## src/rtl/fetch_sequencer.sv

```systemverilog
// Owns the architectural PC and sequences single-outstanding instruction fetch,
// handing fetched words to decode and squashing in-flight responses on redirect.
module fetch_sequencer #(
    parameter logic [31:0] RESET_VECTOR = 32'h0000_0000,
    parameter logic [31:0] NOP_INSTR    = 32'h0000_0013
) (
    input  logic        clk,
    input  logic        reset_n,
    input  logic [31:0] next_pc,
    input  logic        redirect,
    input  logic        write_done,
    input  logic        pipe_stall,
    output logic        imem_req,
    output logic [31:0] imem_addr,
    input  logic        imem_ready,
    input  logic        imem_rvalid,
    input  logic [31:0] imem_rdata,
    output logic [31:0] pc,
    output logic [31:0] instr,
    output logic        instr_valid,
    input  logic        instr_ack,
    output logic        pc_stall
);

    typedef enum logic [2:0] {
        BOOT = 3'd0,
        REQ  = 3'd1,
        WAIT = 3'd2,
        HOLD = 3'd3,
        DROP = 3'd4
    } state_e;

    state_e      state_q, state_d;
    logic [31:0] pc_q, pc_d;
    logic [31:0] instr_q, instr_d;
    logic        valid_q, valid_d;
    logic        pc_update;

    always_ff @(posedge clk or negedge reset_n) begin
        if (!reset_n) begin
            state_q <= BOOT;
            pc_q    <= RESET_VECTOR;
            instr_q <= NOP_INSTR;
            valid_q <= 1'b0;
        end else begin
            state_q <= state_d;
            pc_q    <= pc_d;
            instr_q <= instr_d;
            valid_q <= valid_d;
        end
    end

    always_comb begin
        state_d   = state_q;
        instr_d   = instr_q;
        valid_d   = valid_q;
        pc_update = 1'b0;
        case (state_q)
            BOOT: state_d = REQ;
            REQ: begin
                pc_update = redirect;
                // A redirect on the accept cycle leaves a stale fetch in flight.
                if (imem_ready) state_d = redirect ? DROP : WAIT;
            end
            WAIT: begin
                if (redirect) begin
                    pc_update = 1'b1;
                    state_d   = imem_rvalid ? REQ : DROP;
                end else if (imem_rvalid) begin
                    instr_d = imem_rdata;
                    valid_d = 1'b1;
                    state_d = HOLD;
                end
            end
            HOLD: begin
                // Redirect takes priority over ack and ignores write/hazard stalls.
                if (redirect || (instr_ack && write_done && !pipe_stall)) begin
                    pc_update = 1'b1;
                    valid_d   = 1'b0;
                    instr_d   = NOP_INSTR;
                    state_d   = REQ;
                end
            end
            DROP: begin
                pc_update = redirect;
                if (imem_rvalid) state_d = REQ;
            end
            default: state_d = BOOT;
        endcase
        pc_d = pc_update ? next_pc : pc_q;
    end

    assign imem_req    = (state_q == REQ);
    assign imem_addr   = pc_q;
    assign pc          = pc_q;
    assign instr       = instr_q;
    assign instr_valid = valid_q;
    assign pc_stall    = ~pc_update;

endmodule
```

## config.mk

```make
export PLATFORM = asap7
export DESIGN_NAME = fetch_sequencer
export DESIGN_NICKNAME = d
export VERILOG_FILES = /design/src/rtl/fetch_sequencer.sv
export SDC_FILE = /design/constraint.sdc
export NUM_CORES = 1
export LEC_CHECK = 0
export ABC_CLOCK_PERIOD_IN_PS = 350
export BUFFER_PORTS_ARGS = -buffer_cell BUFx2_ASAP7_75t_R
export CAP_MARGIN = 20
export CORE_ASPECT_RATIO = 1.75
export CORE_MARGIN = 0.5
export CORE_UTILIZATION = 40
export CORNER = TC
export DETAILED_ROUTE_END_ITERATION = 10
export GPL_ROUTABILITY_DRIVEN = 0
export PLACE_DENSITY = 0.69
export SLEW_MARGIN = 30
export SYNTH_ARGS = -nofsm -noshare
export SYNTH_HDL_FRONTEND = slang
export SYNTH_SLANG_ARGS = --single-unit
```

## constraint.sdc

```tcl
# times in ps, capacitances in fF
create_clock -name clk -period 350 [get_ports clk]
set_clock_uncertainty 15 [all_clocks]
set_input_delay 0 -clock clk [delete_from_list [all_inputs] [get_ports clk]]
set_output_delay 0 -clock clk [all_outputs]
set_load 1 [all_outputs]
```

## asap7_excerpts/config.mk

```make
# From asap7/config.mk (excerpt)
# The design's config.mk overrides what is set with ?=.
export DONT_USE_CELLS          = *x1p*_ASAP7* *xp*_ASAP7*
export DONT_USE_CELLS          += SDF* ICG*
export MIN_ROUTING_LAYER       ?= M2
export MIN_CLK_ROUTING_LAYER   ?= M4
export MAX_ROUTING_LAYER       ?= M7
```

## asap7_excerpts/tech.lef

```lef
# From asap7/lef/asap7_tech_1x_201209.lef (excerpt)
LAYER M2
  TYPE ROUTING ;
  DIRECTION HORIZONTAL ;
  WIDTH 0.018 ;
  PITCH 0.045 0.036 ;
END M2
LAYER M3
  TYPE ROUTING ;
  DIRECTION VERTICAL ;
  PITCH 0.036 ;
  WIDTH 0.018 ;
END M3
LAYER M4
  TYPE ROUTING ;
  DIRECTION HORIZONTAL ;
  PITCH 0.048 ;
  WIDTH 0.024 ;
END M4
LAYER M5
  TYPE ROUTING ;
  DIRECTION VERTICAL ;
  PITCH 0.048 ;
  WIDTH 0.024 ;
END M5
LAYER M6
  TYPE ROUTING ;
  DIRECTION HORIZONTAL ;
  PITCH 0.064 ;
  WIDTH 0.032 ;
END M6
LAYER M7
  TYPE ROUTING ;
  DIRECTION VERTICAL ;
  PITCH 0.064 ;
  WIDTH 0.032 ;
  TYPE ROUTING ;
  DIRECTION VERTICAL ;
END M7
# From asap7/lef/asap7sc7p5t_28_R_1x_220121a.lef (excerpt)
SITE asap7sc7p5t
  CLASS CORE ;
  SIZE 0.054 BY 0.270 ;
END asap7sc7p5t
```

## asap7_excerpts/setRC.tcl

```tcl
# From asap7/setRC.tcl (excerpt)
# Resistance in kohm and capacitance in fF, per um of wire. Final timing uses extracted values instead.
set_layer_rc -layer M2 -resistance 4.62311E-02 -capacitance 1.84542E-01
set_layer_rc -layer M3 -resistance 3.63251E-02 -capacitance 1.53955E-01
set_layer_rc -layer M4 -resistance 2.03083E-02 -capacitance 1.89434E-01
set_layer_rc -layer M5 -resistance 1.93005E-02 -capacitance 1.71593E-01
set_layer_rc -layer M6 -resistance 1.18619E-02 -capacitance 1.76146E-01
set_layer_rc -layer M7 -resistance 1.25311E-02 -capacitance 1.47030E-01
set_wire_rc -signal -resistance 3.23151E-02 -capacitance 1.73323E-01
set_wire_rc -clock -resistance 5.13971E-02 -capacitance 1.44549E-01
```

## asap7_excerpts/cells.lib

```liberty
/* Parts of the Liberty data used for synthesis and timing (excerpt, values as in the source). It
   holds, for a selection of cell families, the type with the most total area after synthesis of the
   first run. It also covers part of the worst setup path after layout of the first run. Some of
   that path's arcs have their delay table, in full. Of an arc's conditions, only those that set its
   delay on the path are kept. Further tables are examples, with their first few index points only.
   Units and nominal conditions, the same in each file, are given once. Other cells, attributes and
   tables are omitted. */
/* asap7/lib/NLDM/asap7sc7p5t_AO_RVT_TT_nldm_211120.lib.gz */
library (asap7sc7p5t_AO_RVT_TT_nldm_211120) {
  delay_model : table_lookup;
  capacitive_load_unit (1,ff);
  leakage_power_unit : "1pW";
  time_unit : "1ps";
  voltage_unit : "1V";
  input_threshold_pct_fall : 50;
  input_threshold_pct_rise : 50;
  nom_temperature : 25;
  nom_voltage : 0.7;
  output_threshold_pct_fall : 50;
  output_threshold_pct_rise : 50;
  slew_lower_threshold_pct_fall : 10;
  slew_lower_threshold_pct_rise : 10;
  slew_upper_threshold_pct_fall : 90;
  slew_upper_threshold_pct_rise : 90;
  operating_conditions (PVT_0P7V_25C) {
    process : 1;
    temperature : 25;
    voltage : 0.7;
  }
  lu_table_template (delay_template_7x7_x1) {
    variable_1 : input_net_transition;
    variable_2 : total_output_net_capacitance;
  }
  cell (AO221x2_ASAP7_75t_R) {
    area : 0.16038;
    pin (Y) {
      direction : output;
      function : "(A1 * A2) + (B1 * B2) + (C)";
      timing () {
        related_pin : "A1";
        timing_sense : positive_unate;
        timing_type : combinational;
        when : "(A2 * !B1 * !B2 * !C)";
        cell_rise (delay_template_7x7_x1) {
          index_1 ("5, 10, 20, 40, 80, 160, 320");
          index_2 ("1.44, 2.88, 5.76, 11.52, 23.04, 46.08, 92.16");
          values ( \
            "31.3173, 35.5232, 42.4537, 54.7388, 77.9788, 123.744, 214.927", \
            "32.7967, 36.9941, 43.9371, 56.2164, 79.4441, 125.217, 216.398", \
            "35.8768, 40.0755, 47.0212, 59.3115, 82.5547, 128.328, 219.517", \
            "42.5755, 46.7159, 53.6705, 65.9285, 89.1644, 134.938, 226.127", \
            "53.6297, 57.9309, 64.9286, 77.208, 100.454, 146.275, 237.467", \
            "68.9676, 73.4955, 80.6393, 92.9922, 116.297, 162.209, 253.461", \
            "89.7598, 94.8542, 102.488, 115.058, 138.315, 184.026, 275.53" \
          );
        }
      }
    }
    pin (A1) {
      direction : input;
      capacitance : 0.47135;
    }
    pin (A2) {
      direction : input;
      capacitance : 0.437134;
    }
    pin (B1) {
      direction : input;
      capacitance : 0.517559;
    }
    pin (B2) {
      direction : input;
      capacitance : 0.484716;
    }
    pin (C) {
      direction : input;
      capacitance : 0.481283;
    }
  }
  cell (AO22x1_ASAP7_75t_R) {
    area : 0.13122;
    leakage_power () {
      value : 109.675;
    }
    pin (Y) {
      direction : output;
      function : "(A1 * A2) + (B1 * B2)";
    }
    pin (A1) {
      direction : input;
      capacitance : 0.373286;
    }
    pin (A2) {
      direction : input;
      capacitance : 0.408576;
    }
    pin (B1) {
      direction : input;
      capacitance : 0.396932;
    }
    pin (B2) {
      direction : input;
      capacitance : 0.423442;
    }
  }
}
/* asap7/lib/NLDM/asap7sc7p5t_INVBUF_RVT_TT_nldm_220122.lib.gz */
library (asap7sc7p5t_INVBUF_RVT_TT_nldm_211120) {
  lu_table_template (delay_template_7x7_x1) {
    variable_1 : input_net_transition;
    variable_2 : total_output_net_capacitance;
  }
  cell (BUFx10_ASAP7_75t_R) {
    area : 0.20412;
    pin (Y) {
      direction : output;
      function : "A";
      timing () {
        related_pin : "A";
        timing_sense : positive_unate;
        timing_type : combinational;
        cell_rise (delay_template_7x7_x1) {
          index_1 ("5, 10, 20, 40, 80, 160, 320");
          index_2 ("5.76, 11.52, 23.04, 46.08, 92.16, 184.32, 368.64");
          values ( \
            "19.7543, 22.9101, 28.3216, 38.2094, 57.3799, 95.3904, 171.286", \
            "21.4268, 24.5801, 29.9864, 39.885, 59.0502, 97.078, 172.979", \
            "24.9886, 28.1147, 33.5254, 43.3769, 62.5371, 100.559, 176.467", \
            "31.2305, 34.4001, 39.7424, 49.6565, 68.8049, 106.845, 182.744", \
            "39.9578, 43.2775, 48.8141, 58.7507, 77.9199, 115.952, 191.761", \
            "51.815, 55.4452, 61.2113, 71.3263, 90.4453, 128.637, 204.205", \
            "66.8494, 71.0219, 77.3301, 87.8187, 106.78, 144.551, 220.366" \
          );
        }
      }
    }
    pin (A) {
      direction : input;
      capacitance : 1.20694;
    }
  }
  cell (BUFx2_ASAP7_75t_R) {
    area : 0.0729;
    leakage_power () {
      value : 136.426;
    }
    pin (Y) {
      direction : output;
      function : "A";
    }
    pin (A) {
      direction : input;
      capacitance : 0.534279;
    }
  }
  cell (INVx1_ASAP7_75t_R) {
    area : 0.04374;
    leakage_power () {
      value : 51.1588;
    }
    pin (Y) {
      direction : output;
      function : "!A";
    }
    pin (A) {
      direction : input;
      capacitance : 0.619928;
    }
  }
}
/* asap7/lib/NLDM/asap7sc7p5t_SEQ_RVT_TT_nldm_220123.lib */
library (asap7sc7p5t_SEQ_RVT_TT_nldm_220123) {
  power_lut_template (passive_power_template_7x1) {
    variable_1 : input_transition_time;
  }
  cell (DFFASRHQNx1_ASAP7_75t_R) {
    area : 0.37908;
    leakage_power () {
      value : 288.555;
    }
    pin (QN) {
      direction : output;
      function : "IQN";
    }
    pin (CLK) {
      direction : input;
      capacitance : 0.462899;
      internal_power () {
        when : "(!D * !RESETN * !SETN * !QN)";
        rise_power (passive_power_template_7x1) {
          index_1 ("5, 10");
          values ( \
            "0.267014, 0.264108" \
          );
        }
      }
    }
    pin (D) {
      direction : input;
      capacitance : 0.561679;
    }
    pin (RESETN) {
      direction : input;
      capacitance : 0.73979;
    }
    pin (SETN) {
      direction : input;
      capacitance : 1.07945;
    }
    ff (IQN,IQNN) {
      clear : "!SETN";
      clocked_on : "CLK";
      next_state : "!D";
      preset : "!RESETN";
    }
  }
}
/* asap7/lib/NLDM/asap7sc7p5t_SIMPLE_RVT_TT_nldm_211120.lib.gz */
library (asap7sc7p5t_SIMPLE_RVT_TT_nldm_211120) {
  cell (NOR2x1_ASAP7_75t_R) {
    area : 0.08748;
    leakage_power () {
      value : 82.0628;
    }
    pin (Y) {
      direction : output;
      function : "(!A * !B)";
    }
    pin (A) {
      direction : input;
      capacitance : 1.00136;
    }
    pin (B) {
      direction : input;
      capacitance : 1.01718;
    }
  }
}
```

; ---- Yosys cells after proc, flatten, opt, wreduce, memory -nomap -nowiden
; Cells that the tools add are included.
[word_totals]
reg_bits = 68
word_cells = 43
in_bits = 72
[op_classes]
mux = 19
n_bitwise = 1
eq_ne = 10
n_reduce_logical = 9
[ops]
columns = cell, n
row1 = $mux W32, 3
row2 = $pmux W32 S2, 1
row3 = $mux W3, 7
row4 = $pmux W3 S5, 1
row5 = $ne A2 B2 Y1 const B, 4
row6 = $reduce_and A4 Y1, 2
row7 = $eq A3 B2 Y1 const B, 2
row8 = $mux W1, 5
row9 = $eq A3 B1 Y1 const B, 1
row10 = $eq A3 B3 Y1 const B, 1
row11 = $logic_not A3 Y1, 1
row12 = $ne A3 B3 Y1 const B, 1
row13 = $pmux W1 S3, 1
row14 = $logic_and A1 B1 Y1, 2
row15 = $ne A2 B1 Y1 const B, 1
row16 = $pmux W1 S2, 1
row17 = $reduce_bool A2 Y1, 1
row18 = $reduce_or A2 Y1, 1
row19 = $logic_not A1 Y1, 1
row20 = $logic_or A1 B1 Y1, 1
row21 = $not A1 Y1, 1

; ---- Longest topological paths before layout
; Gate-level depths: netlist of the first run.
[depth]
word_depth = 6
ltp_mapped = 8

; ---- Least setup slack after synthesis of the first run
; No wires, ideal clock.
[synth_timing]
path_kind = flip-flop to flip-flop
startpoint = register state_q[2]
endpoint = register instr_q[0], in the netlist instr[0]
path_stages_with_launch = 7
t_arrival_ps = 240.9
setup_time_ps = 28.3
period_less_slack_ps = 284.1
setup_slack_ps = 65.9
t_required_ps = 306.7
cell_sequence = DFFASRHQNx1 INVx1 OR3x1 NOR2x1 BUFx2 AO22x1 AOI22x1
[synth_between]
elab_chain_len = 3
[synth_rtl]
columns = item, line_no
row1 = start: declaration, 33  ; state_e state_q, state_d;
row2 = start signal: assignment, 46  ; state_q <= state_d;
row3 = $eq A3 B2 Y1, 58  ; case (state_q)
row4 = $ne A2 B2 Y1 (no line) or $reduce_bool A2 Y1 (tied branches), --
row5 = $reduce_and A4 Y1 (no line), --
row6 = end signal: assignment, 48  ; instr_q <= instr_d;
row7 = end: declaration, 35  ; logic [31:0] instr_q, instr_d;
; Parallel ways exist; a longest one is shown, timed or not.
; A chain may end at the register's enable or synchronous reset.

; ---- Worst setup path in the final report of the first run
[layout_timing]
startpoint = register state_q[0]
endpoint = output pc_stall
[layout_between]
elab_chain_len = 4
[layout_rtl]
columns = item, line_no
row1 = $eq A3 B1 Y1 or $eq A3 B3 Y1 (tied branches), 58
row2 = $reduce_or A2 Y1 (no line), --
row3 = $pmux W1 S3 *, 58
row4 = $not A1 Y1 *, 98  ; assign pc_stall = ~pc_update;
row5 = end: declaration, 22  ; output logic pc_stall
; Every way passes the cells marked *; elsewhere a longest branch is shown, timed or not.

; ---- Use of the excerpt's cells after synthesis of the first run
[synth_cell_usage]
columns = cell_type, n, total_area_um2
row1 = DFFASRHQNx1, 68, 25.777
row2 = AO22x1, 35, 4.593
row3 = BUFx2, 44, 3.208
row4 = INVx1, 72, 3.149
row5 = NOR2x1, 33, 2.887
row6 = AO221x2, 1, 0.160
row7 = other types (22), 105, 12.145
row8 = all cells, 358, 51.919

; ---- Cell delays on the worst setup path of the routed design of the first run
; With extracted wires. A load is pins plus wire; the timer also models wire resistance, so a delay can differ from the table's value at that load.
[layout_path_start]
path_kind = flip-flop to output port
launch_clk_at_ps = 62.0
[layout_path_arcs]
columns = cell_type, pins, edge_in_out, input_wire_delay_ps, in_slew_ps, fanout, load_fF, arc_delay_ps, out_arrival_ps
row1 = DFFASRHQNx1, CLK -> QN, rise -> fall, 0.0, 22.5, 4, 5.11, 83.0, 144.9
row2 = INVx4, A -> Y, fall -> rise, 0.7, 55.2, 5, 3.78, 18.7, 164.4
row3 = AND3x1, B -> Y, rise -> rise, 0.1, 21.9, 2, 1.80, 32.0, 196.5
row4 = AO221x2, A1 -> Y, rise -> rise, 0.2, 22.3, 1, 1.30, 36.2, 232.9
row5 = BUFx10, A -> Y, rise -> rise, 0.1, 14.4, 65, 58.72, 35.7, 268.6
row6 = INVx1, A -> Y, rise -> fall, 14.8, 80.9, 1, 0.55, 15.9, 299.4
row7 = BUFx2, A -> Y, fall -> fall, 0.0, 18.8, 1, 1.21, 22.9, 322.3
[layout_capture]
t_arrival_ps = 322.4
t_required_ps = 335.0
setup_slack_ps = 12.6

==> results.md, run 1 <==
- Crit path max fanout: 65
- Placed insts: 661
- Synth top area share: 49.6%
- #FFs+latches synth: 68
- Final HPWL DP: around 800 um
- Crit path DAT: 322 ps
- Worst Setup Start Kind: flip-flop
- Fillers: about 640
- Drt first pass iters: 5
- Worst Hold Class: in2reg
- Fraction of layout cells with a size suffix above 1: roughly three fifths
- Setup TNS: 0 ps
- RSZ-0062 raised after global routing: false
- Setup CP Type: reg2out
- Core Area: between 100 and 150 um^2
- Vias: around 5,000
- VDD IR-drop max: 5.03 mV
- Worst-path cell chain: INVx4 > AND3x1 > AO221x2 > BUFx10 > INVx1 > BUFx2
- Crit. path cell count: 6
- Pre-CTS setup slack: 45.3 ps
- Number of buffers created by CTS: 9
- Gr ovfl total: 0
- Initial core utilization: between 40% and 50%
- Gate Count Post-Synth: 358
- Clk slew on worst S/H paths: approximately 23 ps
- Inserted Diodes: 0
- Via density: about 5.5
- Distinct cells, synth: 28
- DRC viols: 0
- Commonest non-fill, non-tap cell in the layout: BUFx2
- Measured slew at the worst slew-check pin: 89.5 ps
- Finished Layout Cells: about 930
- FF-to-FF path depth: 7
- Vias in the first global route: 4,597
- # IOs: 171
- Min cycle time layout: 337 ps
- # clock sinks: 68
- CTS tree: done
- Routed Antenna Nets: 0
- Crit path buf inv count: 4
- Max-cap violations: 0
- CP required: approximately 340 ps
- Leakage Power: 0.0590 uW
- Slew HR: about 72%
- Largest net degree at the start of global routing: 66
- Overall Global Routing Usage: under 10%
- Post-Syn Area: 51.9 um^2
- Die Height: between 15 and 20 um
- CTS Root Cell: BUFx4
- Register area share after synthesis: roughly half
- Worst setup EP type: output pin
- First-pass GRT wire length: approximately 2000 um
- Fin. Hold Viols: 0
- P per Cell Area: approximately 19,000 nW/um^2
- IO buf count: 170
- Layout Nets: between 800 and 900
- FMAX: 2960 MHz
- Die width: just under 10 um
- Yosys warns: 1
- Crit-path leading delay family: buffers and inverters
- Clock Path Buffers: 2
- Final setup margin: roughly 13 ps
- Final slew viol count: 0
- Clock latency on the worst-skew pair: 62 ps
- Drt first-iter violations: roughly 110
- WL final: approximately 1400 um
- CP max-delay cell: DFFASRHQNx1
- Slowest stage delay, CP: around 83 ps
- Hold path cells: 6
- Area grow syn2layout: 66.9%
- Setup Viol. Count Final: 0
- H-tree levels: 3
- Mapped Avg Cell Area: around 0.15 um^2
- Row cnt: 55
- Post-CTS Resized: 0
- Commonest cells after routing, fill and taps aside: 415 x BUFx2, 72 x INVx1, 68 x DFFASRHQNx1, 68 x TIEHIx1, 35 x AO22x1
- DR WL/cell: roughly 1.5 um
- Die area: roughly 150 um^2
- Dominant cells by area after synthesis: DFFASRHQNx1 50%, AO22x1 8.8%, AO22x2 7.3%
- Final core occ: about two thirds
- Status: finished clean
- Synth area leader: DFFASRHQNx1
- Fin crit share: 96.4%
## through the flow
stage               hold WS (ps)  area (um^2)  total power, uW
finish                      6.02         86.6             1640
global route                4.15         86.6             1700
CTS                        -43.7         78.5             1560
detailed placement          6.05         66.7             1260
global placement            4.89         66.7             1250
floorplan                  -41.7         54.9             1110
## registers in the layout (all words and copies together), names as in the netlist
register	cells
state_q	3
instr_valid	1
imem_addr	32
instr	32
## synthesized netlist by cell type (all sizes together)
cell type and count:
AO221 1, AO21 35, OR3 4, OAI21 2, AOI21 2, OA21 4, INV 74, TIEHI 1
AND4 1, AND3 5, XOR2 1, OA22 1, BUF 54, NAND2 4, AO22 61, AO32 1
AOI22 3, AND2 3, DFFASRHQN 68, NOR2 33
## path summary, 6_finish.rpt
kind	from	end	slack [ps]
setup / recovery	state_q[0]$_DFFE_PN0P_	pc_stall	13
hold / removal	imem_ready	state_q[0]$_DFFE_PN0P_	6
setup reg to reg	state_q[0]$_DFFE_PN0P_	instr[16]$_DFFE_PN0P_	27
hold reg to reg	instr[1]$_DFFE_PN1P_	instr[1]$_DFFE_PN1P_	46
max in group asynchronous	reset_n	instr[6]$_DFFE_PN0P_	229
min in group asynchronous	reset_n	instr[18]$_DFFE_PN0P_	19
## layer usage
metal  global-route usage (%)  wire length, um  part of all wire [%]
M5                       3.17               58                   4.2
M3                       22.2              725                    53
M4                       3.03              148                    11
M7                          0                0                     0
M2                       19.9              442                    32
M6                          0                0                     0
## what timing repair did
| action | CTS | global route |
|---|---|---|
| hold buffers | 136 | 109 |
| endpoints found under the setup margin | 1 | 1 |
| hold endpoints to repair | 90 | 58 |
| setup buffers | 1 | 2 |
| cloned | 0 | 0 |
## cells by family (layout without fill, tap and decap cells)
kind of cell / count (synthesis) / after routing / share of synthesized area [%]
AO/OA/AOI/OAI: 110 / 110 / 25.9
flip-flops: 68 / 68 / 49.6
XOR/XNOR: 1 / 1 / 0.309
other: 1 / 68 / 0.0842
buffers and inverters: 128 / 518 / 15.6
AND/OR/NAND/NOR: 50 / 50 / 8.45
## worst min-delay path: cells and delay by family
kind | cells | cell delay (ps)
compound gates | 3 | 57
buf+inv | 2 | 29
simple gates | 1 | 14
## power by group
group	internal, uW	leakage [uW]	total (uW)	switching [uW]
registers	403	0.0118	470	67.1
clock network	85.0	0.00234	170	85.4
logic	569	0.0449	1000	433
total	1060	0.0590	1640	586
## cell type report
cell class | instances | area (um^2) | share of cell area [%]
Clock buffer | 12 | 1.50 | 1.73
Clock inverter | 4 | 0.350 | 0.404
Inverter | 74 | 3.30 | 3.80
Multi-Input combinational cell | 161 | 18.0 | 20.8
Sequential cell | 68 | 25.8 | 29.8
Tap cell | 110 | 3.21 | 3.70
Tie cell | 68 | 2.97 | 3.43
Timing Repair Buffer | 428 | 31.5 | 36.4
(Power assumes the default switching activity.)
==> inputs of run 2 (changes only) <==
PLACE_DENSITY = 0.66   (was 0.69)
==> run 2 against run 1 <==
Power is 1.1% lower; final cell count is 0.43% lower; sequential share of layout area increased by 0.12 points; clock power down 7%; combinational power hardly changed; wire length is 5.0% lower; critical endpoint unchanged; register-to-register slack gained 2 ps; setup slack better by 3.9 ps; clock-buffer cell count fell by 2; flip-flop and latch count unchanged; critical path depth stayed put.
==> results.md, run 2 (synthesized netlist as in run 1, its figures left out) <==
- H-tree levels: 3 (unchanged)
- Commonest non-fill, non-tap cell in the layout: BUFx2
- Row cnt: 55 (unchanged)
- FF-to-FF path depth: 7 (unchanged)
- Setup CP Type: reg2out
- Crit path buf inv count: 4 (unchanged)
- Slew HR: 48.1% (-24 points)
- CP max-delay cell: DFFASRHQNx1
- Routed Antenna Nets: 0 (unchanged)
- Crit path DAT: 318 ps (-4 ps)
- WHS: 5.51 ps (-0.512 ps)
- Clk slew on worst S/H paths: 26 ps (+4 ps)
- Worst Setup Start Kind: flip-flop
- Design area: 86.3 um^2 (-0.39%)
- Number of buffers created by CTS: 9 (unchanged)
- Core Area: 127 um^2 (unchanged)
- Initial core utilization: 41.0% (unchanged)
- Drt first pass iters: 3 (-2)
- Clock latency on the worst-skew pair: 62 ps (about the same)
- Max-cap violations: 0 (unchanged)
- IO buf count: 170 (unchanged)
- Setup TNS: 0 ps (unchanged)
- Critical R2R Capture: state_q[2]$_DFFE_PN0P_
- Drt first-iter violations: 69 (-37%)
- P per Cell Area: 18,800 nW/um^2 (-0.73%)
- Worst Hold End: instr[24]$_DFFE_PN0P_
- DRC viols: 0 (unchanged)
- Worst Hold Class: in2reg
- CP required: 335 ps (about the same)
- Die area: 154 um^2 (unchanged)
- Final HPWL DP: 809 um (-1.8%)
- Fraction of layout cells with a size suffix above 1: 61.4% (-0.19 points)
- Inserted Diodes: 0 (unchanged)
- Die Height: 16.1 um (unchanged)
- RSZ-0062 raised after global routing: false
- Largest net degree at the start of global routing: 66 (unchanged)
- Status: finished clean
- Die width: 9.61 um (unchanged)
- Gr ovfl total: 0 (unchanged)
- # IOs: 171 (unchanged)
- Worst-path cell chain: INVx4 > AND3x1 > AO221x2 > BUFx10 > INVx1 > BUFx2
- Vias: 5,088 (+0.30%)
- WL final: 1310 um (-5.0%)
- Vias in the first global route: 4,636 (+0.85%)
- Slowest stage delay, CP: 83 ps (about the same)
- Commonest cells after routing, fill and taps aside: 411 x BUFx2, 72 x INVx1, 68 x DFFASRHQNx1, 68 x TIEHIx1, 35 x AO22x1
- CTS tree: done
- CTS Root Cell: BUFx4
- Setup Viol. Count Final: 0 (unchanged)
- Final core occ: 68.1% (-0.26 points)
- Layout Nets: 878 (-0.45%)
- Placed cell areas: 66.6 um^2 (about the same)
- Crit path max fanout: 65 (unchanged)
- DR WL/cell: 1.42 um (-4.6%)
- Fin. Hold Viols: 0 (unchanged)
- Crit-path leading delay family: buffers and inverters
- Fin crit share: 95.3% (-1.1 points)
- Min cycle time layout: 333 ps (-3.87 ps)
- First-pass GRT wire length: 1930 um (-2.5%)
- Area grow syn2layout: 66.2%
- Hold path cells: 6 (unchanged)
- Overall Global Routing Usage: 9.55% (-0.42 points)
- Clock Path Buffers: 2 (unchanged)
- VDD IR-drop max: 5.72 mV (+14%)
- Via density: 5.52 (+0.73%)
- Final slew viol count: 0 (unchanged)
- # clock sinks: 68 (unchanged)
- Measured slew at the worst slew-check pin: 166 ps (+76.7 ps)
- Reg2reg start: state_q[0]$_DFFE_PN0P_
- Worst reg2reg setup slack: 29 ps (+2 ps)
- Worst setup EP type: output pin
- Pwr Total: 1620 uW (-1.1%)
- Leakage Power: 0.0587 uW (-0.49%)
- Hold path start: imem_rdata[24]
- FMAX: 3000 MHz (+1.2%)
## run 2: cell count changes in the layout (fill, tap and decap cells not counted)
cell	previous run	this run
BUFx2	415	411
BUFx3	12	10
BUFx10	3	2
INVx5	1	2
BUFx6f	0	2
BUFx8	1	0
INVx6	0	1
## run 2: final cells by class
cell class	count	area, um^2
fill	617	40.4
timing repair buffer	424	31.3
sequential	68	25.8
clock inverter	6	0.569
tap	110	3.21
clock buffer	10	1.12
inverter	74	3.30
multi-input combinational	161	18.0
tie	68	2.97
## run 2: repair_timing
item,4_1_cts,5_1_grt
hold buffers,138,103
setup endpoints to repair,1,1
gates resized for setup,0,0
setup buffers,2,3
hold endpoints to repair,102,56
## run 2: where the power goes
group / internal (uW) / total (uW) / switching [uW]
Clock: 67.5 / 158 / 90.3
Sequential: 403 / 469 / 66.4
Combinational: 568 / 998 / 430
Total: 1040 / 1620 / 586
## run 2: how the worst max path moves through the flow
stage | startpoint | end | depth (start not counted)
floorplan | state_q[2]$_DFFE_PN0P_ | instr[0]$_DFFE_PN1P_ | 6
global placement | state_q[1]$_DFFE_PN0P_ | instr[25]$_DFFE_PN0P_ | 5
detailed placement | state_q[1]$_DFFE_PN0P_ | instr[25]$_DFFE_PN0P_ | 5
CTS | state_q[1]$_DFFE_PN0P_ | pc_stall | 6
global route | state_q[0]$_DFFE_PN0P_ | pc_stall | 6
finish | state_q[0]$_DFFE_PN0P_ | pc_stall | 6
## run 2: per-layer routing
metal  global-route usage, %  vias up  share of wire (%)  wire length [um]
M1                         -     1966                  -                 -
M2                      18.3     2700                 32               422
M3                      21.7      338                 54               701
M4                      2.76       84                 10               132
M5                      3.25        0                3.8                50
M6                         0        0                  0                 0
M7                         0        -                  0                 0
## run 2: metrics by stage
stage | cells | setup WS, ps
after global placement | 659 | 49.5
after CTS | 815 | 1.41
after floorplan | 425 | 65.9
after detailed placement | 659 | 45.9
final | 921 | 16.5
after global routing | 921 | 3.39
## run 2: worst reg2reg max path: cells and delay by family, from the launching register on
family | cells | stage delay [ps]
buffers and inverters | 3 | 90
AOI/OAI and AO/OA | 2 | 72
and+or+nand+nor | 2 | 60
DFF | 1 | 83
